### config.mk
export PLATFORM = asap7
export DESIGN_NAME = traffic_phase_ctrl
export DESIGN_NICKNAME = d
export VERILOG_FILES = /design/src/rtl/light_seq_pkg.sv /design/src/rtl/tick_prescaler.sv /design/src/rtl/traffic_phase_ctrl.sv
export SDC_FILE = /design/constraint.sdc
export NUM_CORES = 1
export LEC_CHECK = 0
export ABC_AREA = 1
export ABC_CLOCK_PERIOD_IN_PS = 360
export BUFFER_PORTS_ARGS = -buffer_cell BUFx2_ASAP7_75t_R
export CAP_MARGIN = 20
export CORE_ASPECT_RATIO = 1.4
export CORE_MARGIN = 1.5
export CORE_UTILIZATION = 55
export CORNER = WC
export CTS_BUF_LIST = BUFx8_ASAP7_75t_R
export DETAILED_ROUTE_END_ITERATION = 6
export PLACE_DENSITY = 0.78
export SETUP_SLACK_MARGIN = 10.0
export SYNTH_ARGS = -nofsm -noshare
export SYNTH_HDL_FRONTEND = slang
export SYNTH_SLANG_ARGS = --single-unit
### constraint.sdc
# times in ps, capacitances in fF
create_clock -name clk -period 360 [get_ports clk]
set_input_delay 18 -clock clk [delete_from_list [all_inputs] [get_ports clk]]
set_output_delay 18 -clock clk [all_outputs]
set_load 1 [all_outputs]
### src/rtl/light_seq_pkg.sv
// Shared types and default timing for the three-lamp phase sequencer.
// Phase encoding matches the external 2-bit phase output.
package light_seq_pkg;

    typedef enum logic [1:0] {
        RED   = 2'd0,
        GREEN = 2'd1,
        AMBER = 2'd2
    } phase_t;

    localparam int unsigned DEF_PRESCALE    = 65536;
    localparam int unsigned DEF_RED_TICKS   = 6;
    localparam int unsigned DEF_GREEN_TICKS = 8;
    localparam int unsigned DEF_AMBER_TICKS = 2;
    localparam int unsigned DEF_GREEN_MIN   = 3;

    // Bits needed to hold 0..n-1 (at least one bit).
    function automatic int unsigned cnt_width(input int unsigned n);
        return (n <= 1) ? 1 : $clog2(n);
    endfunction

    function automatic int unsigned max3(input int unsigned a, input int unsigned b,
                                         input int unsigned c);
        int unsigned m;
        m = (a > b) ? a : b;
        return (m > c) ? m : c;
    endfunction

endpackage

### src/rtl/tick_prescaler.sv
// Clock-enable prescaler: one-cycle tick every PRESCALE enabled clk cycles.
// Count and tick both hold while en is low.
module tick_prescaler
    import light_seq_pkg::*;
#(
    parameter int unsigned PRESCALE = DEF_PRESCALE
) (
    input  logic clk,
    input  logic reset,
    input  logic en,
    output logic tick
);

    localparam int unsigned CW = cnt_width(PRESCALE);

    logic [CW-1:0] cnt_q;
    logic [CW-1:0] cnt_d;
    logic          wrap_c;

    always_comb begin
        wrap_c = (cnt_q == CW'(PRESCALE - 1));
        cnt_d  = cnt_q;
        if (en) begin
            cnt_d = wrap_c ? '0 : cnt_q + CW'(1);
        end
    end

    always_ff @(posedge clk or posedge reset) begin
        if (reset) begin
            cnt_q <= '0;
        end else begin
            cnt_q <= cnt_d;
        end
    end

    assign tick = en & wrap_c;

endmodule

### src/rtl/traffic_phase_ctrl.sv
// Red/green/amber phase sequencer with per-phase tick durations and a
// pedestrian request/acknowledge handshake that can shorten green.
module traffic_phase_ctrl
    import light_seq_pkg::*;
#(
    parameter int unsigned PRESCALE    = DEF_PRESCALE,
    parameter int unsigned RED_TICKS   = DEF_RED_TICKS,
    parameter int unsigned GREEN_TICKS = DEF_GREEN_TICKS,
    parameter int unsigned AMBER_TICKS = DEF_AMBER_TICKS,
    parameter int unsigned GREEN_MIN   = DEF_GREEN_MIN
) (
    input  logic       clk,
    input  logic       reset,
    input  logic       en,
    input  logic       ped_req,
    output logic       lamp_red,
    output logic       lamp_amber,
    output logic       lamp_green,
    output logic       walk,
    output logic       ped_ack,
    output logic [1:0] phase
);

    localparam int unsigned MAX_TICKS = max3(RED_TICKS, GREEN_TICKS, AMBER_TICKS);
    localparam int unsigned EW        = cnt_width(MAX_TICKS);

    logic          tick;
    phase_t        state_q,   state_d;
    logic [EW-1:0] elapsed_q, elapsed_d;
    logic          sync1_q,   sync2_q;
    logic          pend_q,    pend_d;
    logic          walk_q,    walk_d;
    logic          ack_q,     ack_d;
    logic          leave_c;

    tick_prescaler #(
        .PRESCALE(PRESCALE)
    ) u_prescaler (
        .clk  (clk),
        .reset(reset),
        .en   (en),
        .tick (tick)
    );

    // Next phase, elapsed-tick count and pedestrian handshake.
    always_comb begin
        state_d = state_q;
        walk_d  = walk_q;
        ack_d   = 1'b0;
        pend_d  = pend_q | (sync2_q & ~walk_q);
        leave_c = 1'b0;
        if (tick) begin
            case (state_q)
                RED: begin
                    if (elapsed_q == EW'(RED_TICKS - 1)) begin
                        state_d = GREEN;
                        walk_d  = 1'b0;
                        leave_c = 1'b1;
                    end
                end
                GREEN: begin
                    if ((elapsed_q == EW'(GREEN_TICKS - 1)) ||
                        (pend_q && (elapsed_q >= EW'(GREEN_MIN - 1)))) begin
                        state_d = AMBER;
                        leave_c = 1'b1;
                    end
                end
                AMBER: begin
                    if (elapsed_q == EW'(AMBER_TICKS - 1)) begin
                        state_d = RED;
                        leave_c = 1'b1;
                        // Serving the request overrides a same-cycle re-latch.
                        if (pend_q) begin
                            pend_d = 1'b0;
                            ack_d  = 1'b1;
                            walk_d = 1'b1;
                        end
                    end
                end
                default: begin
                    state_d = RED;
                    leave_c = 1'b1;
                end
            endcase
        end
        if (leave_c) begin
            elapsed_d = '0;
        end else if (tick) begin
            elapsed_d = elapsed_q + EW'(1);
        end else begin
            elapsed_d = elapsed_q;
        end
    end

    always_ff @(posedge clk or posedge reset) begin
        if (reset) begin
            state_q   <= RED;
            elapsed_q <= '0;
            sync1_q   <= 1'b0;
            sync2_q   <= 1'b0;
            pend_q    <= 1'b0;
            walk_q    <= 1'b0;
            ack_q     <= 1'b0;
        end else begin
            state_q   <= state_d;
            elapsed_q <= elapsed_d;
            sync1_q   <= ped_req;
            sync2_q   <= sync1_q;
            pend_q    <= pend_d;
            walk_q    <= walk_d;
            ack_q     <= ack_d;
        end
    end

    // Lamps decode straight from the phase register so exactly one is lit.
    always_comb begin
        lamp_red   = (state_q == RED);
        lamp_green = (state_q == GREEN);
        lamp_amber = (state_q == AMBER);
    end

    assign walk    = walk_q;
    assign ped_ack = ack_q;
    assign phase   = 2'(state_q);

endmodule

After elaboration in Yosys (flattened, before gate mapping)
Index checks and enable logic that the tools add are counted.

Flip-flop bits (word level): 26. Input port bits: 4. Output and inout port bits: 7. Logic and storage cells: 56.

$add $sub $neg: 2. Order comparisons: 1. Equality and inequality tests: 10. Multiplexer cells: 24. Bitwise operators: 4. Reductions and logical operators: 7.

Operator list (number): $add A16 B1 Y16 const B (1); $eq A16 B16 Y1 const B (1); $mux W16 (1); $mux W1 (15); $ne A2 B1 Y1 const B (4); $eq A3 B3 Y1 const B (2); $mux W2 (3); $mux W3 (2); $pmux W2 S3 (1); $reduce_and A5 Y1 (1); $reduce_and A4 Y1 (1); $reduce_bool A2 Y1 (2); $add A3 B1 Y3 const B (1); $eq A3 B1 Y1 const B (1); $ge A3 B2 Y1 const B (1); $pmux W1 S3 (1); $and A1 B1 Y1 (2); $eq A2 B1 Y1 const B (1); $eq A2 B2 Y1 const B (1); $logic_not A2 Y1 (1); $pmux W1 S2 (1); $logic_and A1 B1 Y1 (1); $logic_or A1 B1 Y1 (1); $not A1 Y1 (1); $or A1 B1 Y1 (1).

Logic depth before layout (Yosys ltp)
Gate-level depths: netlist (run 1).

Depth in word-level cells: 7. Gate-level depth with buffers: 8.

Hierarchy
A second synthesis (run 1) with hierarchy kept.

Cells, all modules: 141. Area total of the unflattened synthesis: 21.564 µm².

By module, submodules not included: tick_prescaler (instances 1, cells an instance 79, area an instance 12.947 µm², seq. area each 6.065 µm²); traffic_phase_ctrl (instances 1, cells an instance 62, area an instance 8.617 µm², seq. area each 3.791 µm²).

Worst setup path before layout (run 1)
No wires, ideal clock.

Kind: register -> register. Start: register state_q[0] (netlist: phase[0]). End: register state_q[0] (netlist: phase[0]). Data arrival time: 328.5 ps. Required time: 321.3 ps. Slack: -7.2 ps. Stages on the path, launching flop included: 9. Buffers on the path: 0. Clock period less this slack: 367.2 ps. Cells stage by stage: DFFASRHQNx1 INVx6 NOR2x2 INVx5 NOR2x2 NOR2x2 NAND2x2 OR2x2 OAI21x1.

Word-level cells in the longest chain between the ends: 3.

Ends and longest elaborated chain: start: declaration (line traffic_phase_ctrl.sv:28) `phase_t state_q, state_d;`; start signal: assignment (line traffic_phase_ctrl.sv:105) `state_q <= state_d;`; $eq A2 B2 Y1 *; via lamp_amber (line traffic_phase_ctrl.sv:17) `output logic lamp_amber,`; $ne A2 B1 Y1 (no source line); $reduce_and A4 Y1 (no source line).

The timed path passes the listed nets; every way through them passes the cells marked *. A chain may end at the register's enable or synchronous reset.

Worst setup path after layout (run 1)
Start: register u_prescaler.cnt_q[2]. End: register u_prescaler.cnt_q[10].

Word-level cells in the longest chain between the ends: 2.

Ends and longest elaborated chain: start: declaration (line tick_prescaler.sv:16) `logic [CW-1:0] cnt_q;`; start signal: assignment (line tick_prescaler.sv:32) `cnt_q <= cnt_d;`; $add A16 B1 Y16 / $eq A16 B16 Y1 (equally long branches) (line tick_prescaler.sv:24, tick_prescaler.sv:21); $mux W16 * (line tick_prescaler.sv:24) `cnt_d = wrap_c ? '0 : cnt_q + CW'(1);`.

Every way passes the cells marked *; elsewhere a longest branch is shown, timed or not.

==> results of run 1 <==
path summary, 6_finish.rpt:
check	endpoint	cells after the start	startpoint
min	sync1_q$_DFF_PP0_	3	ped_req
max	u_prescaler.cnt_q[10]$_DFFE_PP0P_	7	u_prescaler.cnt_q[2]$_DFFE_PP0P_
max reg2reg	u_prescaler.cnt_q[10]$_DFFE_PP0P_	7	u_prescaler.cnt_q[2]$_DFFE_PP0P_
min reg2reg	sync2_q$_DFF_PP0_	1	sync1_q$_DFF_PP0_
min in group asynchronous	elapsed_q[2]$_DFFE_PP0P_	3	reset
max in group asynchronous	phase[1]$_DFFE_PP0P_	3	reset
area by class of cell:
| type | instances | area (µm²) | area share |
|---|---|---|---|
| Tie cell | 26 | 1.14 | 0.0362 |
| Tap cell | 56 | 1.63 | 0.0519 |
| Inverter | 26 | 1.36 | 0.0431 |
| Sequential cell | 26 | 9.86 | 0.314 |
| Clock inverter | 1 | 0.0729 | 0.00232 |
| Clock buffer | 3 | 0.525 | 0.0167 |
| Multi-Input combinational cell | 101 | 12.1 | 0.385 |
| Timing Repair Buffer | 60 | 4.75 | 0.151 |
power by group through the flow:
| stage | logic [mW] | registers [mW] | clock network, mW |
|---|---|---|---|
| floorplan | 0.0449 | 0.0838 | 0 |
| global placement | 0.0647 | 0.0811 | 0 |
| detailed placement | 0.0660 | 0.0819 | 0 |
| CTS | 0.0705 | 0.0806 | 0.0445 |
| global route | 0.0787 | 0.0812 | 0.0462 |
| finish | 0.0761 | 0.0804 | 0.0433 |
metal layers:
metal | GRT usage | vias up
M5 | 0.0154 | 0
M1 | - | 624
M2 | 0.105 | 870
M3 | 0.144 | 47
M7 | 0 | -
M6 | 0 | 0
M4 | 0.0130 | 7
cell usage after synthesis (2+ instances only):
cell type    instances  area [µm²]
OR4x1                2       0.204
OR3x1                2       0.175
AND2x2               3       0.262
NOR2x1              20        1.75
OAI21x1             14        1.63
NAND2x2              4       0.583
AOI21x1              5       0.583
NAND3x1              3       0.481
DFFASRHQNx1         26        9.86
OR2x2                3       0.262
NOR2x2               7        1.02
XNOR2x2              2       0.321
NAND2x1             14        1.22
OA21x2               3       0.306
NOR3x1               4       0.642
INVx1               22       0.962
XOR2x2              11        1.76
BUFx6f               3       0.437
timing repair:
item | 4_1_cts | 5_1_grt
pin swaps | 5 | 9
endpoints found under the hold margin | 1 | 0
setup endpoints to repair | 14 | 15
setup buffers | 5 | 13
resized for setup | 4 | 2
hold buffers | 2 | 0
cells by family after synthesis:
family,synth area share
buffers and inverters,0.0793
AND/OR/NAND/NOR,0.301
AO/OA/AOI/OAI,0.111
other,0.00186
XOR/XNOR,0.0885
flip-flops,0.419
worst reg2reg max path: stages (launching register included):
cell and delay (ps):
DFFASRHQNx1 100, NOR2x1 39, NAND2x2 26, BUFx6f 31, OR3x2 64, NOR2x1 24, AOI21x1 19, NOR2x1 19
metrics by stage:
step	TNS [ps]	setup WS, ps	instance area, µm²
detailed placement	-0.239	-0.239	29.0
floorplan	-16.8	-6.69	24.8
global route	-1.49	-1.49	31.4
CTS	0	7.73	30.4
global placement	0	7.54	29.0
finish	0	9.84	31.4
flip-flops by register name, summed over array words and instances, names as in the netlist:
register	cells
u_prescaler.cnt_q	16
phase	2
elapsed_q	3
sync2_q	1
pend_q	1
walk	1
ped_ack	1
sync1_q	1
==> summary.txt, run 1 <==
Power and ir drop
  • Pleak: 376 nW
  • Psw: 67.5 µW
  • Switching power as a share of total power: 0.338
  • Clock Power Share: 0.217
  • VDD IR max: 0.00324 V
  • Proportion of power drawn by flip-flops and latches: 0.402
  • PD cells: 6350 nW/µm²
  • Total chip power: 200 µW
  • Share of total power in combinational logic: 0.381
  • Cell internal pwr: 132 µW

STA
  • Fin. Hold Viols: 0
  • Min Tclk post-route: 350 ps
  • Maximum operating frequency: 2.86 GHz
  • Final setup skew: 3.26 ps
  • Final setup violation count: 0
  • Max transition margin: 0.438
  • Worst hold slack after final layout: 4.88 ps
  • Part of the cycle the worst path needs: 0.973
  • Number of max-slew violations in the final report: 0
  • Measured slew at the worst slew-check pin: 180 ps
  • Setup repair after global routing missed its margin: yes

Routing
  • Top layer in use: M5
  • Routed wire length on M3: 250 µm
  • Wirelength per Cell: 1.37 µm
  • Iter 0 DRT Violations: 11
  • Drt via density: 5.18
  • Length of the first detailed-routing pass in iterations: 2
  • Detailed-routed wire length on M4: 28 µm
  • Post-route DRC violation count: 0
  • Wire length after detailed routing: 411 µm
  • DR vias: 1548
  • Number of routed nets with antenna violations: 0
  • Post-route M2 wirelength: 123 µm

Floorplanning
  • Floorplan Core Area: 41.6 µm²
  • Die width: 8.53 µm
  • Standard-cell row count: 28
  • I/O Pins: 11
  • Effective utilization at floorplan: 0.565
  • Die area: 91.6 µm²
  • Die Y-Extent: 10.7 µm

Synthesis
  • Portion of the post-synthesis area used by sequential elements: 0.419
  • Netlist cell types: 28
  • Area of the mapped netlist: 23.5 µm²
  • Total number of yosys warnings: 1
  • Mean instance size in the synthesized netlist: 0.149 µm²
  • Register bit total from synthesis: 26
  • Top flip-flop cell by instance count after synthesis: DFFASRHQNx1
  • Cells after Synth: 158
  • Fraction of registers with async set/reset: 1.00

Worst setup path
  • Slowest Stage Delay on Critical Path: 100 ps
  • Number of buffers and inverters on the critical path: 1
  • Nature of the critical path startpoint: register
  • Cell family with the largest share of critical-path delay: simple AND/OR/NAND/NOR gates
  • Data arrival at the endpoint of the critical path: 387 ps
  • Crit path required time: 396 ps
  • Top fanout value on the critical path: 5
  • Library cell contributing the largest single delay on the critical path: DFFASRHQNx1
  • Crit path capture type: register
  • Reg-to-reg setup timing slack: 10 ps
  • Cell breakdown of the critical path: NOR2x1 > NAND2x2 > BUFx6f > OR3x2 > NOR2x1 > AOI21x1 > NOR2x1
  • Cell mode on critical path: NOR2x1
  • Setup Crit Path Kind: register to register

Global routing
  • Wire length of the first global-routing pass: 677 µm
  • Global-route usage over all layers: 0.0584
  • Largest net degree at the start of global routing: 27
  • Via count of the first global-routing pass: 1557
  • Total gr overflow: 0

Cells and area
  • Leading cell types in the layout, fill and taps excluded: BUFx2, DFFASRHQNx1, TIEHIx1
  • Fill cell total of the finished layout: 198
  • Final net count: 248
  • Layout-stage area growth over the synthesis result: 33.5%
  • Post-route core utilization: 0.755
  • Number of antenna diodes: 0
  • Non-Filler Instances: 299
  • Leading cell type in the layout, fill and taps excluded: BUFx2
  • Ratio of cells with drive above 1 in the final layout: 0.444

Clock tree
  • Root buffer cell: BUFx8
  • Buffer depth of the longest clock path: 2
  • Number of buffers created by CTS: 3
  • Clock tree from TritonCTS: done
  • Clock latency on the worst-skew pair: 65 ps
  • CTS sink count: 26
  • Clk pin slew, worst setup/hold paths: 26 ps
  • H-tree levels: 1

Job
  • Number of maximum-capacitance violations: 0

Placed design
  • Count of input and output buffers: 10
  • Detailed Place HPWL: 322 µm
  • Cell count after placement: 275
  • Final Wtd Congestion: 0.506

Worst hold path
  • Hold crit path type: input pin to register

Outcome
  • Run status: finished, final reports clean
(Power assumes the default switching activity.)
==> run 2: changes to the inputs <==
--- a/config.mk
+++ b/config.mk
@@ -19,4 +19,6 @@
 export SETUP_SLACK_MARGIN = 10.0
 export SYNTH_ARGS = -nofsm -noshare
 export SYNTH_HDL_FRONTEND = slang
+export SYNTH_HIERARCHICAL = 1
+export SYNTH_MINIMUM_KEEP_SIZE = 0
 export SYNTH_SLANG_ARGS = --single-unit
==> run 2 against run 1 <==
  * The flow now finishes with violations (negative setup slack)
  * Cell count fell by 11%
  * Synthesized cell count fell by 11%
  * Clock power rose by 13%
  * Via count fell by 14%
  * Sequential share of layout area rose by 3.6 points
  * Global-route usage fell by 0.60 points
  * Non-clock buffer count fell by 13
  * First-iteration DRC count rose by 36%
  * Largest power group is now combinational cells
  * Critical endpoint is now elapsed_q[0]$_DFFE_PP0P_
  * Hold slack improved by 0.92 ps
  * Die area fell by 5.8%
  * Critical path type unchanged
==> summary.txt, run 2 <==
Routing
  • Drt via density: 5.05
  • Detailed-routed wire length on M4: 17 µm
  • Post-route M2 wirelength: 110 µm
  • Number of routed nets with antenna violations: 0
  • Post-route DRC violation count: 0
  • Iter 0 DRT Violations: 15
  • DR vias: 1338
  • Routed wire length on M3: 207 µm
  • Wirelength per Cell: 1.29 µm
  • Length of the first detailed-routing pass in iterations: 3
  • Wire length after detailed routing: 343 µm
  • Top layer in use: M5

Cells and area
  • Layout-stage area growth over the synthesis result: 30.8%
  • Leading cell types in the layout, fill and taps excluded: BUFx2, DFFASRHQNx1, TIEHIx1
  • Post-route design area: 28.2 µm²
  • Fill cell total of the finished layout: 177
  • Biggest register: u_prescaler/cnt_q
  • Number of antenna diodes: 0
  • Post-route core utilization: 0.767
  • Leading cell type in the layout, fill and taps excluded: BUFx2
  • Ratio of cells with drive above 1 in the final layout: 0.432
  • Final net count: 218
  • Max reg flops: 16

Floorplanning
  • Die Y-Extent: 10.4 µm
  • Die area: 86.3 µm²
  • Effective utilization at floorplan: 0.586
  • Standard-cell row count: 26
  • I/O Pins: 11
  • Die width: 8.29 µm
  • Floorplan Core Area: 36.8 µm²

Worst hold path
  • Number of cells traversed by the worst hold path: 3
  • Startpoint of the worst hold path: ped_req
  • Hold crit path type: input pin to register
  • Endpoint of the worst hold-timing path: sync1_q$_DFF_PP0_

Synthesis
  • Synth top cells by count: DFFASRHQNx1, INVx1, NOR2x1
  • Total number of yosys warnings: 33
  • Portion of the post-synthesis area used by sequential elements: 0.457
  • Mean instance size in the synthesized netlist: 0.153 µm²
  • Area of the mapped netlist: 21.6 µm²
  • Cells after Synth: 141
  • Netlist cell types: 24
  • Fraction of registers with async set/reset: 1.00
  • Area share of the largest cell type after synthesis: 0.457
  • Register bit total from synthesis: 26
  • Area contributors post-synth: DFFASRHQNx1, XOR2x2, NOR2x1
  • Top flip-flop cell by instance count after synthesis: DFFASRHQNx1
  • Most common cell in the synthesized netlist: DFFASRHQNx1
  • Leading area contributor after synthesis: DFFASRHQNx1

Power and ir drop
  • Cell internal pwr: 172 µW
  • Clock Power Share: 0.191
  • Switching power as a share of total power: 0.326
  • Proportion of power drawn by flip-flops and latches: 0.384
  • VDD IR max: 0.00501 V
  • Psw: 83.6 µW
  • Share of total power in combinational logic: 0.425
  • Pleak: 312 nW
  • PD cells: 9070 nW/µm²

Worst setup path
  • Reg-to-reg setup timing slack: -47 ps
  • Slowest Stage Delay on Critical Path: 93 ps
  • Nature of the critical path startpoint: register
  • Startpoint of the most critical register-to-register path: u_prescaler/cnt_q[5]$_DFFE_PP0P_
  • Library cell contributing the largest single delay on the critical path: DFFASRHQNx1
  • Number of buffers and inverters on the critical path: 2
  • Capturing point of the worst reg2reg path: elapsed_q[0]$_DFFE_PP0P_
  • Crit path required time: 399 ps
  • Cell family with the largest share of critical-path delay: simple AND/OR/NAND/NOR gates
  • Worst Reg2Reg Path Length in Cells: 9
  • Top fanout value on the critical path: 3
  • Cell breakdown of the critical path: NOR2x1 > NAND2x2 > NOR3x1 > NAND3x1 > NOR3x1 > BUFx3 > BUFx3 > XNOR2x2 > AND2x2
  • Data arrival at the endpoint of the critical path: 446 ps
  • Setup Crit Path Kind: register to register
  • Crit path capture type: register

Outcome
  • Run status: finished, violations left
  • Violated checks: negative setup slack

Placed design
  • Cell Area, Placed: 26.8 µm²
  • Final Wtd Congestion: 0.491
  • Count of input and output buffers: 10
  • Detailed Place HPWL: 278 µm

Job
  • Number of maximum-capacitance violations: 0

Clock tree
  • Buffer depth of the longest clock path: 2
  • Number of buffers created by CTS: 3
  • Root buffer cell: BUFx8
  • H-tree levels: 1
  • Clock tree from TritonCTS: done
  • Clock latency on the worst-skew pair: 65 ps
  • CTS sink count: 26
  • Clk pin slew, worst setup/hold paths: 25 ps

Global routing
  • Via count of the first global-routing pass: 1370
  • Global-route usage over all layers: 0.0524
  • Total gr overflow: 0
  • Wire length of the first global-routing pass: 600 µm
  • Largest net degree at the start of global routing: 17

STA
  • Min Tclk post-route: 407 ps
  • Max transition margin: 0.336
  • Final setup skew: 2.93 ps
  • Part of the cycle the worst path needs: 1.13
  • Measured slew at the worst slew-check pin: 213 ps
  • Maximum operating frequency: 2.45 GHz
  • Final setup violation count: 8
  • Fin. Hold Viols: 0
  • Setup repair after global routing missed its margin: yes
  • Final critical-path setup slack: -47.3 ps
  • Number of max-slew violations in the final report: 0
==> run 2: changes by cell type after synthesis, moves of 3 or more <==
cell	previous run	this run
AND3x1	1	8
OAI21x1	14	5
XNOR2x2	2	7
OR2x2	3	0
NOR2x2	7	2
NAND2x1	14	11
NOR2x1	20	16
BUFx6f	3	0
==> run 2: worst register-to-register path, stage delays in order, from the launching register on <==
cell	delay (ps)
DFFASRHQNx1	93
NOR2x1	33
NAND2x2	27
NOR3x1	29
NAND3x1	30
NOR3x1	32
BUFx3	40
BUFx3	28
XNOR2x2	42
AND2x2	27
==> run 2: worst max path at each step <==
stage                                     start                       end  slack [ps]  depth (start not counted)
3_5_place_dp   u_prescaler/cnt_q[3]$_DFFE_PP0P_  elapsed_q[0]$_DFFE_PP0P_         -39                          9
2_1_floorplan  u_prescaler/cnt_q[0]$_DFFE_PP0P_  elapsed_q[0]$_DFFE_PP0P_         -92                          9
5_1_grt        u_prescaler/cnt_q[4]$_DFFE_PP0P_      phase[1]$_DFFE_PP0P_         -60                         10
4_1_cts        u_prescaler/cnt_q[5]$_DFFE_PP0P_  elapsed_q[0]$_DFFE_PP0P_         -40                          9
6_report       u_prescaler/cnt_q[5]$_DFFE_PP0P_  elapsed_q[0]$_DFFE_PP0P_         -47                          9
3_3_place_gp   u_prescaler/cnt_q[3]$_DFFE_PP0P_  elapsed_q[0]$_DFFE_PP0P_         -30                          9
==> run 2: final cells by class <==
| class | count | area [µm²] | share of cell area |
|---|---|---|---|
| flip-flops and latches | 26 | 9.86 | 0.349 |
| tie cells | 26 | 1.14 | 0.0403 |
| clock buffers | 4 | 0.700 | 0.0248 |
| multi-input cells | 86 | 10.2 | 0.363 |
| well taps | 52 | 1.52 | 0.0537 |
| inverters | 24 | 1.21 | 0.0429 |
| repair buffers | 47 | 3.54 | 0.126 |
==> run 2: through the flow <==
stage	instances	TNS, ps	worst slack, ps	power, mW	hold slack [ps]
2_1_floorplan	165	-520	-92.2	0.172	-0.857
3_3_place_gp	254	-155	-30.2	0.201	24.7
3_5_place_dp	254	-216	-39.4	0.203	25.1
4_1_cts	264	-222	-39.5	0.256	4.67
5_1_grt	265	-346	-59.5	0.265	5.68
6_report	265	-208	-47.3	0.256	5.80
==> run 2: cell families after synthesis <==
family	after synthesis	share of synthesized area
AND/OR/NAND/NOR	57	0.283
buffers and inverters	27	0.0669
flip-flops	26	0.457
XOR/XNOR	17	0.127
AO/OA/AOI/OAI	12	0.0622
other	2	0.00406
==> run 2: metal layers <==
metal	vias up	global-route usage
M1	542	-
M2	752	0.0983
M3	36	0.125
M4	8	0.0134
M5	0	0.0126
M6	0	0
M7	-	0
==> run 2: what timing repair did <==
item | in CTS | in global routing
hold buffers | 3 | 0
endpoints found under the setup margin | 9 | 10
hold endpoints to repair | 11 | 0
setup buffers | 3 | 1
pin swaps | 2 | 5
resized for setup | 2 | 6
==> run 2: power by group through the flow <==
stage / Combinational (mW) / Sequential [mW] / Clock [mW]
2_1_floorplan: 0.0672 / 0.105 / 0
3_3_place_gp: 0.102 / 0.0989 / 0
3_5_place_dp: 0.104 / 0.0996 / 0
4_1_cts: 0.108 / 0.0982 / 0.0494
5_1_grt: 0.114 / 0.0992 / 0.0517
6_report: 0.109 / 0.0982 / 0.0489
